$ cat src/rtl/nubus_master_ctrl_pkg.sv
// Shared NuBus master definitions: sequencer states, ACK status codes, strobe helpers.
// Latency: n/a (types and pure functions only).
// Backpressure: n/a.
package nubus_master_ctrl_pkg;

    typedef enum logic [2:0] {
        ST_IDLE,
        ST_ARB,
        ST_ADDR,
        ST_DATA,
        ST_DONE
    } mst_state_e;

    // Status codes as seen on the active-low lines {nub_tm1n, nub_tm0n} during ACK.
    localparam logic [1:0] TMN_COMPLETE      = 2'b11;
    localparam logic [1:0] TMN_ERROR         = 2'b10;
    localparam logic [1:0] TMN_TIMEOUT       = 2'b01;
    localparam logic [1:0] TMN_TRYAGAINLATER = 2'b00;

    // Word read, word write or a single byte write; everything else is rejected.
    function automatic logic strobe_legal(input logic [3:0] strb);
        case (strb)
            4'b0000, 4'b1111,
            4'b0001, 4'b0010, 4'b0100, 4'b1000: return 1'b1;
            default:                            return 1'b0;
        endcase
    endfunction

    // Byte lane carried in AD[1:0] of the address cycle; words use lane 0.
    function automatic logic [1:0] strobe_lane(input logic [3:0] strb);
        case (strb)
            4'b0010: return 2'b01;
            4'b0100: return 2'b10;
            4'b1000: return 2'b11;
            default: return 2'b00;
        endcase
    endfunction

endpackage

$ cat src/rtl/nubus_wdt.sv
// Watchdog counter: counts enabled cycles from zero, flags the all-ones count.
// Latency: expire_o is combinational on the registered count (same cycle).
// Backpressure: none; clr_i has priority over en_i.
//
// Ports: clkn_i (inverted clock, falling edge active), rst_ni (async, active-low),
//        clr_i (restart from 0), en_i (count this cycle), expire_o (count at max while enabled).
module nubus_wdt #(
    parameter int W = 8
) (
    input  logic clkn_i,
    input  logic rst_ni,
    input  logic clr_i,
    input  logic en_i,
    output logic expire_o
);

    logic [W-1:0] cnt_q;
    logic [W-1:0] cnt_d;

    always_comb begin
        cnt_d = cnt_q;
        if (clr_i) begin
            cnt_d = '0;
        end else if (en_i) begin
            cnt_d = cnt_q + W'(1);
        end
    end

    always_ff @(negedge clkn_i or negedge rst_ni) begin
        if (!rst_ni) begin
            cnt_q <= '0;
        end else begin
            cnt_q <= cnt_d;
        end
    end

    assign expire_o = en_i && (cnt_q == {W{1'b1}});

endmodule

$ cat src/rtl/nubus_master_ctrl.sv
// NuBus master sequencer: one CPU word/byte request -> arbitrate, address, data, status.
// Latency: 4 cycles minimum from cpu_valid sample to cpu_ready (immediate grant, first-cycle ACK).
// Backpressure: cpu_valid is held until the one-cycle cpu_ready pulse; own slave cycles defer arbitration.
//
// Ports: cpu_* local request/response; arb/grant external arbiter handshake; slv_slave own
//        slave activity; nub_* sampled bus lines; mst_* controls to nubus_driver (active-low
//        cycle strobes, mst_ad/mst_adoe true-polarity AD drive, mst_timeout watchdog pulse).
module nubus_master_ctrl
    import nubus_master_ctrl_pkg::*;
#(
    parameter int WDT_W     = 8,
    parameter int RETRY_MAX = 3
) (
    input  logic        nub_clkn,
    input  logic        nub_resetn,
    input  logic        cpu_valid,
    input  logic [31:0] cpu_addr,
    input  logic [31:0] cpu_wdata,
    input  logic [3:0]  cpu_write,
    output logic        cpu_ready,
    output logic [31:0] cpu_rdata,
    output logic        cpu_error,
    output logic        cpu_tryagain,
    output logic        arb,
    input  logic        grant,
    input  logic        slv_slave,
    input  logic        nub_ackn,
    input  logic        nub_tm1n,
    input  logic        nub_tm0n,
    input  logic [31:0] nub_adn,
    output logic        mst_arbcyn,
    output logic        mst_adrcyn,
    output logic        mst_dtacyn,
    output logic        mst_ownern,
    output logic        mst_lockedn,
    output logic        mst_tm1n,
    output logic        mst_tm0n,
    output logic        mst_timeout,
    output logic [31:0] mst_ad,
    output logic        mst_adoe
);

    localparam int RC_W = (RETRY_MAX < 1) ? 1 : $clog2(RETRY_MAX + 1);
    localparam logic [RC_W-1:0] RETRY_LIM = RC_W'(RETRY_MAX);

    mst_state_e      state_q, state_d;
    logic [29:0]     addr_q, addr_d;
    logic [31:0]     wdata_q, wdata_d;
    logic [3:0]      strb_q, strb_d;
    logic [RC_W-1:0] retry_q, retry_d;
    logic            err_q, err_d;
    logic            tryag_q, tryag_d;
    logic [31:0]     rdata_q, rdata_d;

    logic is_write;
    logic is_byte;
    logic wdt_en;
    logic wdt_expire;

    // The two low address bits are replaced by the byte lane in the address cycle.
    logic addr_lo_unused;
    assign addr_lo_unused = ^cpu_addr[1:0];

    assign is_write = (strb_q != 4'b0000);
    assign is_byte  = is_write && (strb_q != 4'b1111);

    // Watchdog runs only while waiting for ACK; any other state restarts it.
    assign wdt_en = (state_q == ST_DATA) && nub_ackn;

    nubus_wdt #(
        .W(WDT_W)
    ) u_wdt (
        .clkn_i  (nub_clkn),
        .rst_ni  (nub_resetn),
        .clr_i   (state_q != ST_DATA),
        .en_i    (wdt_en),
        .expire_o(wdt_expire)
    );

    always_comb begin
        state_d = state_q;
        addr_d  = addr_q;
        wdata_d = wdata_q;
        strb_d  = strb_q;
        retry_d = retry_q;
        err_d   = err_q;
        tryag_d = tryag_q;
        rdata_d = rdata_q;
        unique case (state_q)
            ST_IDLE: begin
                // A request arriving with our own slave cycle simply waits.
                if (cpu_valid && !slv_slave) begin
                    addr_d  = cpu_addr[31:2];
                    wdata_d = cpu_wdata;
                    strb_d  = cpu_write;
                    err_d   = 1'b0;
                    tryag_d = 1'b0;
                    if (strobe_legal(cpu_write)) begin
                        state_d = ST_ARB;
                    end else begin
                        err_d   = 1'b1;
                        state_d = ST_DONE;
                    end
                end
            end
            ST_ARB: begin
                // Slave activity pre-empts us; the latched request stays for the next try.
                if (slv_slave) begin
                    state_d = ST_IDLE;
                end else if (grant) begin
                    state_d = ST_ADDR;
                end
            end
            ST_ADDR: begin
                state_d = ST_DATA;
            end
            ST_DATA: begin
                if (!nub_ackn) begin
                    if (!is_write) begin
                        rdata_d = ~nub_adn;
                    end
                    case ({nub_tm1n, nub_tm0n})
                        TMN_COMPLETE: begin
                            state_d = ST_DONE;
                        end
                        TMN_ERROR, TMN_TIMEOUT: begin
                            err_d   = 1'b1;
                            state_d = ST_DONE;
                        end
                        default: begin
                            if (retry_q < RETRY_LIM) begin
                                retry_d = retry_q + RC_W'(1);
                                state_d = ST_ARB;
                            end else begin
                                tryag_d = 1'b1;
                                state_d = ST_DONE;
                            end
                        end
                    endcase
                end else if (wdt_expire) begin
                    err_d   = 1'b1;
                    state_d = ST_DONE;
                end
            end
            ST_DONE: begin
                retry_d = '0;
                state_d = ST_IDLE;
            end
            default: begin
                state_d = ST_IDLE;
            end
        endcase
    end

    always_ff @(negedge nub_clkn or negedge nub_resetn) begin
        if (!nub_resetn) begin
            state_q <= ST_IDLE;
            addr_q  <= '0;
            wdata_q <= '0;
            strb_q  <= '0;
            retry_q <= '0;
            err_q   <= 1'b0;
            tryag_q <= 1'b0;
            rdata_q <= '0;
        end else begin
            state_q <= state_d;
            addr_q  <= addr_d;
            wdata_q <= wdata_d;
            strb_q  <= strb_d;
            retry_q <= retry_d;
            err_q   <= err_d;
            tryag_q <= tryag_d;
            rdata_q <= rdata_d;
        end
    end

    // Bus controls decode directly from the state register, so an asynchronous
    // reset releases the bus in the same cycle.
    assign arb          = (state_q == ST_ARB);
    assign mst_arbcyn   = (state_q != ST_ARB);
    assign mst_adrcyn   = (state_q != ST_ADDR);
    assign mst_dtacyn   = (state_q != ST_DATA);
    assign mst_ownern   = !((state_q == ST_ADDR) || (state_q == ST_DATA));
    assign mst_lockedn  = 1'b1;
    assign mst_tm1n     = !((state_q == ST_ADDR) && is_write);
    assign mst_tm0n     = !((state_q == ST_ADDR) && is_byte);
    assign mst_timeout  = wdt_expire;

    // AD drive is gated by slv_slave combinationally so the two drivers never overlap.
    assign mst_adoe = ((state_q == ST_ADDR) || ((state_q == ST_DATA) && is_write)) && !slv_slave;

    always_comb begin
        mst_ad = 32'h0;
        if (state_q == ST_ADDR) begin
            mst_ad = {addr_q, strobe_lane(strb_q)};
        end else if ((state_q == ST_DATA) && is_write) begin
            mst_ad = wdata_q;
        end
    end

    assign cpu_ready    = (state_q == ST_DONE);
    assign cpu_error    = (state_q == ST_DONE) && err_q;
    assign cpu_tryagain = (state_q == ST_DONE) && tryag_q;
    assign cpu_rdata    = rdata_q;

endmodule
$ cat config.mk
export PLATFORM = asap7
export DESIGN_NAME = nubus_master_ctrl
export DESIGN_NICKNAME = d
export VERILOG_FILES = /design/src/rtl/nubus_master_ctrl_pkg.sv /design/src/rtl/nubus_wdt.sv /design/src/rtl/nubus_master_ctrl.sv
export SDC_FILE = /design/constraint.sdc
export NUM_CORES = 1
export LEC_CHECK = 0
export BUFFER_PORTS_ARGS = -buffer_cell BUFx2_ASAP7_75t_R
export CORE_ASPECT_RATIO = 1.75
export CORE_MARGIN = 2
export CORE_UTILIZATION = 58
export CORNER = TC
export CTS_CLUSTER_SIZE = 14
export DETAILED_ROUTE_END_ITERATION = 6
export HOLD_SLACK_MARGIN = 2.0
export PLACE_DENSITY_LB_ADDON = 0.12
export SLEW_MARGIN = 40
export SYNTH_ARGS = -nofsm -noshare
export SYNTH_HDL_FRONTEND = slang
export SYNTH_SLANG_ARGS = --single-unit
$ cat constraint.sdc
# times in ps, capacitances in fF
create_clock -name nub_clkn -period 600 [get_ports nub_clkn]
set_input_delay 120 -clock nub_clkn [delete_from_list [all_inputs] [get_ports nub_clkn]]
set_output_delay 120 -clock nub_clkn [all_outputs]
set_load 1 [all_outputs]
# ---- Yosys cells after proc, flatten, opt, wreduce, memory -nomap -nowiden
# Cells that the tools add are included.
dict set report classes {
  n_addsub 2
  magnitude_cmp 1
  eq_ne 28
  n_mux 32
  bitwise_logic 3
  reduce_logical 31
}
# op count
set op_table {}
lappend op_table {{32-bit 2-to-1 mux} 2}
lappend op_table {{32-bit NOT} 1}
lappend op_table {{3-bit 2-to-1 mux} 8}
lappend op_table {{8-bit 2-to-1 mux} 2}
lappend op_table {{4-bit equality test (second input constant)} 3}
lappend op_table {{1-bit 2-to-1 mux} 12}
lappend op_table {{3-bit one-hot mux with 4 select lines} 1}
lappend op_table {{1-bit logical AND} 10}
lappend op_table {{2-bit inequality test (second input constant)} 5}
lappend op_table {{3-bit by 2-bit inequality test with 1-bit output (second input constant)} 3}
lappend op_table {{8-bit by 1-bit adder with 8-bit output (second input constant)} 1}
lappend op_table {{4-bit by 2-bit equality test with 1-bit output (second input constant)} 2}
lappend op_table {{4-bit by 3-bit equality test with 1-bit output (second input constant)} 2}
lappend op_table {{8-bit equality test (second input constant)} 1}
lappend op_table {{4-bit AND reduction} 2}
lappend op_table {{3-bit by 2-bit equality test with 1-bit output (second input constant)} 2}
lappend op_table {{2-bit 2-to-1 mux} 3}
lappend op_table {{3-bit by 1-bit inequality test with 1-bit output (second input constant)} 2}
lappend op_table {{2-bit one-hot mux with 3 select lines} 1}
lappend op_table {{3-bit AND reduction} 2}
lappend op_table {{2-bit nonzero test} 3}
lappend op_table {{6-bit OR reduction} 1}
lappend op_table {{5-bit AND reduction} 1}
lappend op_table {{2-bit equality test (second input constant)} 2}
lappend op_table {{19 further kinds} 25}
dict set report totals {
  reg_bits 113
  inputBits 108
  output_inout_bits 77
  wordCells 106
}

# ---- Depth between registers and ports, before layout
# Gate-level depths: netlist of the first run.
dict set report logic_depth {
  ltp_word 8
  ltp_mapped 7
  depth_no_buf 5
}

# ---- Hierarchy
# A second synthesis of the first run with hierarchy kept.
dict set report hier_totals {
  cells_unflattened 505
  area_unflattened_um2 81.823
}
# mod instances cells_each area_per_inst_um2 seq_area_each_um2
set modules_own_cells {}
lappend modules_own_cells {nubus_master_ctrl 1 467 75.903 39.803}
lappend modules_own_cells {nubus_wdt 1 38 5.919 3.033}

==> results_dict.tcl, run 1 <==
set metrics [dict create \
    first_pass_iters 4 \
    dr_total_vias 7187 \
    pin_count 185 \
    fin_skew_ps 8.45 \
    rows 57 \
    leakage_uw 0.113 \
    hold_path_class "reg -> reg" \
    dpl.cell_count 932 \
    synth_most_common_cell "DFFASRHQNx1" \
    cts_tree "built" \
    synth-compound-area-share_pct 20.7 \
    grt_pass1_wl_mm 3.56 \
    drt_iter0_drc 88 \
    multi_input_area_um2 33.9 \
    path_clk_slew_ps 11 \
    fill_cells 452 \
    crit_arrival_ps 613 \
    yosysTopAreaCell "DFFASRHQNx1" \
    async_reset_ff_share_pct 100 \
    ant_nets 0 \
    h-tree-depth 4 \
    clock_latency_ps 96 \
    cp_max_fo 5 \
    nNetsFinal 1106 \
    grtUsageTotal_pct 10.9 \
    route.detailed.drc 0 \
    drv_slew 0 \
    grt_overflow 0 \
    startpoint_type "flip-flop" \
    rsz0062_at_grt "yes" \
    cts_made_buffers 17 \
    place_hpwl_mm 1.56 \
    drv_cap 0 \
    synthSimpleGateAreaFrac_pct 17.2 \
    utilization_pct 90.3 \
    die_w_um 13.0 \
    synthTopCellsByArea "DFFASRHQNx1, OA21x2, NAND2x1" \
    insertedDiodeCount 0 \
    ir_drop_v 0.00344 \
    synth_adder_area_share_pct 0 \
    post_dp_cell_area_um2 105 \
    grt_pass1_vias 7129 \
    max_slew.worst_pin.slew_ps 109 \
    syn_area_per_cell_um2 0.162 \
    ys_ff_latch 113 \
    area_growth_pct 50.1 \
    synthFlopType "DFFASRHQNx1" \
    crit_required_ps 480 \
    p_per_area_nw_per_um2 9780 \
    synth_xor_area_share_pct 1.74 \
    wl_per_cell_um 2.20 \
    cts_hold_buf 0 \
    r2r_start "state_q[2]" \
    syn_area_um2 82.9 \
    synth_comb_area_leader "compound AO/OA/AOI/OAI gates" \
    hold_path.startpoint "tryag_q" \
    regArea_um2 42.8 \
    drt_wl_total_mm 2.48 \
    instances_no_fill 1125 \
    fin_ws_ps -133 \
    outcome "finished, violations left" \
    clock_sinks 113 \
    hold_end "tryag_q" \
    place_ws_ps -44.4 \
    clockRootBuffer "BUFx4" \
    fin_area_um2 125 \
    dieArea_um2 258 \
    min_path_cells 1 \
    grt_max_degree 114 \
    r2r_setup_slack_ps 232 \
    timing.hold.ws_ps 61.9 \
    crit_type "reg -> out" \
    syn_inst 513 \
    start_util_pct 60.1 \
    netlist_top_cells_count "DFFASRHQNx1, NAND2x1, OA21x2, INVx1, OAI22x1" \
    viasPerCell 6.39 \
    synth_top_area_share_pct 51.6 \
    rr_worst_depth 11 \
    synth.distinct_cells 42 \
    setup_viol 76 \
    die_h_um 19.8 \
    yosys_warnings 1 \
    end_kind "output pin" \
    coreArea_um2 138 \
    hold_viol 0 \
    drive_gt1_share_pct 43.8 \
    portBuffers 181 \
    seq_area_frac_synth_pct 51.6 \
    violations "setup timing" \
    place.gp.congestion 0.571 \
    max-slew-margin-rel_pct 66.1 \
    r2r-end "wdata_q[0]" \
    clk_path_buf_depth 2 \
]
[routing by layer]
layer  share of wire (%)  GRT usage (%)  wire length [um]
M4                    13           5.56               319
M3                    52           22.5              1300
M6                 0.040         0.0483                 1
M2                    26           18.6               648
M5                   8.3           7.13               205
M7                 0.081          0.110                 2
[repair_timing]
action	4_1_cts	5_1_grt
pin swaps	9	10
resized for setup	95	19
setup buffers	27	19
hold endpoints to repair	0	0
gates cloned	3	0
endpoints found under the setup margin	76	76
[worst max path at each step]
stage          cells after the start  slack [ps]          to  startpoint
2_1_floorplan                      7         -22  mst_ad[10]  state_q[1]
4_1_cts                            6        -123  mst_ad[15]  state_q[1]
5_1_grt                            7        -139   mst_ad[1]  state_q[1]
3_5_place_dp                       6         -44   mst_ad[7]  state_q[1]
3_3_place_gp                       6         -44  mst_ad[18]  state_q[1]
6_report                           7        -133   mst_ad[1]  state_q[1]
[layout by cell type (no fill, tap or decap), types with 3 or more instances in the layout]
cell type     count
OR3x1             6
XOR2x2            3
INVx3             5
OA21x2           99
BUFx10           17
INVx1           162
AOI21x1           5
DFFASRHQNx1     113
BUFx3           135
OR2x6             5
AOI211x1          3
CKINVDCx5p33      3
TIEHIx1         114
OR2x2             3
BUFx2           104
AND3x1            6
AND5x1            3
XNOR2x2           6
AND2x2            6
BUFx24            6
INVx5             4
AND4x1            6
NOR2x1            4
OAI22x1          30
NAND2x1         101
BUFx6f           31
[final cells by class]
class	instances	share of cell area (%)
tie	114	4.00
sequential	113	34.4
clock inverter	124	5.41
clock buffer	21	4.11
multi-input combinational	314	27.2
timing repair buffer	274	20.3
tap	114	2.67
inverter	51	1.93
[cells by family (layout without fill, tap and decap cells)]
logic type,Yosys count,count (layout)
AO/OA/AOI/OAI,149,149
XOR/XNOR,9,9
buffers and inverters,88,470
flip-flops,113,113
other,1,114
AND/OR/NAND/NOR,153,156
[power breakdown]
part / internal, uW / total (uW) / switching [uW]
logic: 255 / 447 / 192
clock network: 225 / 403 / 179
registers: 303 / 368 / 64.8
total: 783 / 1220 / 435
[flip-flops by register name (all words and copies together) (netlist names)]
name	cells
addr_q	30
cpu_rdata	32
err_q	1
retry_q	2
state_q	3
strb_q	4
tryag_q	1
u_wdt.cnt_q	8
wdata_q	32
[critical path, stage by stage (launching register included)]
cell and delay (ps):
DFFASRHQNx1 76, INVx5 12, AND3x4 30, INVx5 12, BUFx6f 19, NOR2x2 10, AO32x1 36, BUFx3 22
[stage by stage]
stage               TNS, ps  total power (uW)
floorplan              -663               693
global placement      -1406               775
detailed placement    -1469               783
CTS                   -5145              1190
global route          -6077              1260
finish                -5495              1220
(Power assumes the default switching activity.)
==> run 2, diff against run 1 <==
PLACE_DENSITY = 0.95   (was default)
PLACE_DENSITY_LB_ADDON = default   (was 0.12)
REMOVE_ABC_BUFFERS = 1   (was default)
==> run 2 against run 1 <==
Die area unchanged. Count of clock-buffer cells in the layout down 3. Clock power down 12%. Critical path type unchanged. Register-to-register slack better by 22 ps. Sequential share of layout area up 0.64 points. Cell area down 1.8%. Final cell count down 0.44%. Critical path depth unchanged. Global-route usage up 1.5 points. The flow still finishes with violations (setup timing). Highest routed layer unchanged. Hold slack worse by 3.0 ps. Combinational power down 2%. First-iteration DRC count up 63%.
==> results_dict.tcl, run 2 (same netlist as run 1, synthesis figures left out) <==
set metrics [dict create \
    outcome "finished, violations left" \
    violations "setup timing" \
    ir_drop_v 0.00342 \
    hold_viol 0 \
    rsz0062_at_grt "yes" \
    wl_per_cell_um 2.46 \
    startpoint_type "flip-flop" \
    max_slew.worst_pin.slew_ps 114 \
    r2r_start "state_q[2]" \
    end_kind "output pin" \
    setup_viol 76 \
    max-slew-margin-rel_pct 64.4 \
    regArea_um2 42.8 \
    leakage_uw 0.109 \
    final_cell_mix "INVx1, BUFx3, TIEHIx1" \
    start_util_pct 60.1 \
    utilization_pct 88.6 \
    dieArea_um2 258 \
    dpl.cell_count 928 \
    post_dp_cell_area_um2 104 \
    drive_gt1_share_pct 43.7 \
    fin_ws_ps -133 \
    drv_cap 0 \
    grt_pass1_vias 7587 \
    cts_hold_buf 0 \
    timing.hold.ws_ps 58.9 \
    drt_wl_total_mm 2.76 \
    place_hpwl_mm 1.63 \
    clock_latency_ps 96 \
    dr_total_vias 7470 \
    wl_m4_um 408 \
    path_clk_slew_ps 11 \
    nNetsFinal 1101 \
    clk_path_buf_depth 2 \
    top_layer "M7" \
    drv_slew 0 \
    crit_arrival_ps 613 \
    coreArea_um2 138 \
    portBuffers 181 \
    die_h_um 19.8 \
    fin_area_um2 122 \
    cts_tree "built" \
    route.detailed.drc 0 \
    crit_type "reg -> out" \
    r2r_setup_slack_ps 254 \
    hold_path.startpoint "tryag_q" \
    viasPerCell 6.67 \
    first_pass_iters 4 \
    total_power_uw 1160 \
    area_growth_pct 47.4 \
    h-tree-depth 4 \
    p_per_area_nw_per_um2 9520 \
    pin_count 185 \
    grtUsageTotal_pct 12.5 \
    wl_m2_um 630 \
    multi_input_area_um2 33.9 \
    wl_m3_mm 1.41 \
    ant_nets 0 \
    fill_cells 374 \
    final_common_cell "INVx1" \
    rr_worst_depth 8 \
    grt_max_degree 61 \
    grt_pass1_wl_mm 3.98 \
    die_w_um 13.0 \
    hold_path_class "reg -> reg" \
    fin_skew_ps 9.26 \
    rows 57 \
    min_path_cells 1 \
    place.gp.congestion 0.599 \
    insertedDiodeCount 0 \
    clockRootBuffer "BUFx4" \
    crit_required_ps 480 \
    r2r-end "wdata_q[0]" \
    clock_sinks 113 \
    cp_max_fo 8 \
    cts_made_buffers 17 \
    drt_iter0_drc 143 \
    grt_overflow 0 \
    instances_no_fill 1120 \
    hold_end "tryag_q" \
]
run 2: repair_timing:
action	in CTS	in global routing
hold endpoints to repair	0	0
pin swaps	9	7
resized for setup	85	35
setup endpoints to repair	76	76
setup buffers	29	15
gates cloned	5	0
run 2: per-layer routing:
| layer | track usage [%] | up-vias |
|---|---|---|
| M7 | 0.176 | - |
| M6 | 0 | 2 |
| M5 | 9.25 | 4 |
| M4 | 7.25 | 238 |
| M3 | 26.0 | 827 |
| M2 | 18.9 | 3841 |
| M1 | - | 2558 |
run 2: stage by stage:
| stage | setup WS, ps | TNS [ps] |
|---|---|---|
| 3_3_place_gp | -43.9 | -1477 |
| 6_report | -133 | -5759 |
| 2_1_floorplan | -385 | -30875 |
| 3_5_place_dp | -48.7 | -1615 |
| 5_1_grt | -144 | -6447 |
| 4_1_cts | -125 | -5265 |
run 2: worst max path at each step:
stage | cells after the start | to | start | slack (ps)
floorplan | 4 | wdata_q[0] | cpu_valid | -385
global route | 7 | mst_ad[25] | state_q[1] | -144
CTS | 5 | mst_ad[25] | state_q[2] | -125
detailed placement | 6 | mst_ad[24] | state_q[0] | -49
global placement | 6 | mst_ad[10] | state_q[0] | -44
finish | 7 | mst_ad[24] | state_q[1] | -133
run 2: layout make-up:
class	count	area share, %
Tie cell	114	4.08
Clock buffer	18	2.92
Sequential cell	113	35.0
Clock inverter	127	5.94
Tap cell	114	2.72
Timing Repair Buffer	269	19.7
Multi-Input combinational cell	314	27.7
Inverter	51	1.92
run 2: worst max-delay path, stage by stage, from the launching register on:
cell,delay (ps)
DFFASRHQNx1,62
BUFx3,26
INVx3,8
AND3x4,28
INVx5,12
OR2x6,34
OAI22x1,19
BUFx3,22
run 2: report_power, final:
part | leakage [uW] | switching [uW] | internal [uW]
sequential | 0.0193 | 64.4 | 303
clock | 0.00973 | 188 | 168
combinational | 0.0801 | 196 | 244
total | 0.109 | 448 | 715
==> run 3, diff against run 2 <==
CELL_PAD_IN_SITES_DETAIL_PLACEMENT = 2   (was default)
CELL_PAD_IN_SITES_GLOBAL_PLACEMENT = 2   (was default)
CORE_ASPECT_RATIO = 0.6   (was 1.75)
CORE_UTILIZATION = 38   (was 58)
CTS_CLUSTER_DIAMETER = 50   (was default)
==> run 3 against run 2 <==
Final cell count decreased by 3.1%. Clock skew is 2.3 ps lower. Utilization fell by 31 points. First-iteration DRC count rose by 33%. Critical endpoint is now mst_ad[13]. Largest cell class unchanged. The run still ends with setup timing unresolved. Critical path depth is 1 lower. Largest power group unchanged.
==> results_dict.tcl, run 3 (same netlist as run 1, synthesis figures left out) <==
set metrics [dict create \
    outcome "finished, violations left" \
    violations "setup timing" \
    pin_count 185 \
    final_cell_mix "INVx1, BUFx3, TIEHIx1" \
    cts_made_buffers 17 \
    drt_wl_total_mm 3.29 \
    leakage_uw 0.110 \
    coreArea_um2 210 \
    viasPerCell 6.96 \
    drive_gt1_share_pct 43.3 \
    portBuffers 181 \
    cpMostUsedCell "BUFx3" \
    cts_tree "built" \
    rr_worst_depth 9 \
    grt_overflow 0 \
    fin_skew_ps 6.91 \
    cp_num_buf_inv 4 \
    crit_path_max_incr_delay_ps 58 \
    die_h_um 15.4 \
    clock_sinks 113 \
    hold_viol 0 \
    wl_per_cell_um 3.03 \
    cts_hold_buf 0 \
    fin_ws_ps -145 \
    insertedDiodeCount 0 \
    place.gp.congestion 0.562 \
    rsz0062_at_grt "yes" \
    grt_max_degree 30 \
    area_growth_pct 45.6 \
    crit_type "reg -> out" \
    ir_drop_v 0.00351 \
    timing.hold.ws_ps 58.7 \
    total_power_uw 1210 \
    crit_required_ps 480 \
    grtUsageTotal_pct 10.4 \
    end_kind "output pin" \
    route.detailed.drc 0 \
    max-slew-margin-rel_pct 57.9 \
    hold_path_class "reg -> reg" \
    clock_latency_ps 97 \
    dieArea_um2 356 \
    drt_iter0_drc 190 \
    clockRootBuffer "BUFx4" \
    first_pass_iters 2 \
    worstPathCellList "INVx1 > BUFx3 > OR3x1 > BUFx10 > OAI22x1 > BUFx3" \
    p_per_area_nw_per_um2 10100 \
    place_hpwl_mm 1.96 \
    h-tree-depth 4 \
    dr_total_vias 7553 \
    cp.depth 6 \
    instances_no_fill 1085 \
    place_ws_ps -49.1 \
    nNetsFinal 1098 \
    drv_cap 0 \
    cp_max_fo 21 \
    start_util_pct 39.4 \
    path_clk_slew_ps 10 \
    fill_cells 1460 \
    rows 41 \
    ant_nets 0 \
    setup_viol 76 \
    die_w_um 23.1 \
    clk_path_buf_depth 2 \
    cp_top_family "buffers and inverters" \
    crit_path_top_delay_cell "DFFASRHQNx1" \
    grt_pass1_vias 7578 \
    crit_arrival_ps 625 \
    drv_slew 0 \
    grt_pass1_wl_mm 4.56 \
    startpoint_type "flip-flop" \
    min_path_cells 1 \
    utilization_pct 57.4 \
    final_common_cell "INVx1" \
    max_slew.worst_pin.slew_ps 135 \
    dpl.cell_count 909 \
]
[run 3: timing repair]
action / 4_1_cts / 5_1_grt
pin swaps: 7 / 12
setup endpoints to repair: 76 / 76
setup buffers: 16 / 20
gates resized for setup: 79 / 30
endpoints found under the hold margin: 0 / 0
[run 3: worst paths after layout]
kind / from / end / slack (ps)
max in group asynchronous: nub_resetn / addr_q[17] / 168
worst min-delay path: tryag_q / tryag_q / 59
worst max-delay path: state_q[0] / mst_ad[13] / -145
min in group asynchronous: nub_resetn / cpu_rdata[2] / 337
worst min register to register: tryag_q / tryag_q / 59
worst max register to register: state_q[1] / wdata_q[1] / 271
[run 3: per-layer routing]
layer  global-route usage [%]  part of all wire, %  wire length [um]  vias to the layer above
M1                          -                    -                 -                     2549
M2                       18.6                   32              1040                     4163
M3                       21.0                   50              1640                      631
M4                       6.92                   13               426                      208
M5                       4.48                  5.7               187                        2
M6                          0                    0                 0                        0
M7                          0                    0                 0                        -
[run 3: cell type report]
type / instances / area (um^2) / share of cell area, %
timing repair buffer: 269 / 24.3 / 20.1
clock buffer: 21 / 4.88 / 4.04
inverter: 51 / 2.32 / 1.92
multi-input combinational: 311 / 33.3 / 27.6
sequential: 113 / 42.8 / 35.5
tap: 82 / 2.39 / 1.98
tie: 114 / 4.99 / 4.13
clock inverter: 124 / 5.74 / 4.76
[run 3: metrics by stage]
stage	TNS (ps)	cell area, um^2
after floorplan	-30875	83.0
after global placement	-1274	105
after detailed placement	-1445	105
after CTS	-5912	118
after global routing	-6924	121
final	-6081	121
[run 3: power breakdown]
part	internal [uW]	total, uW	switching, uW
combinational	244	445	200
sequential	303	370	67.5
clock	213	399	186
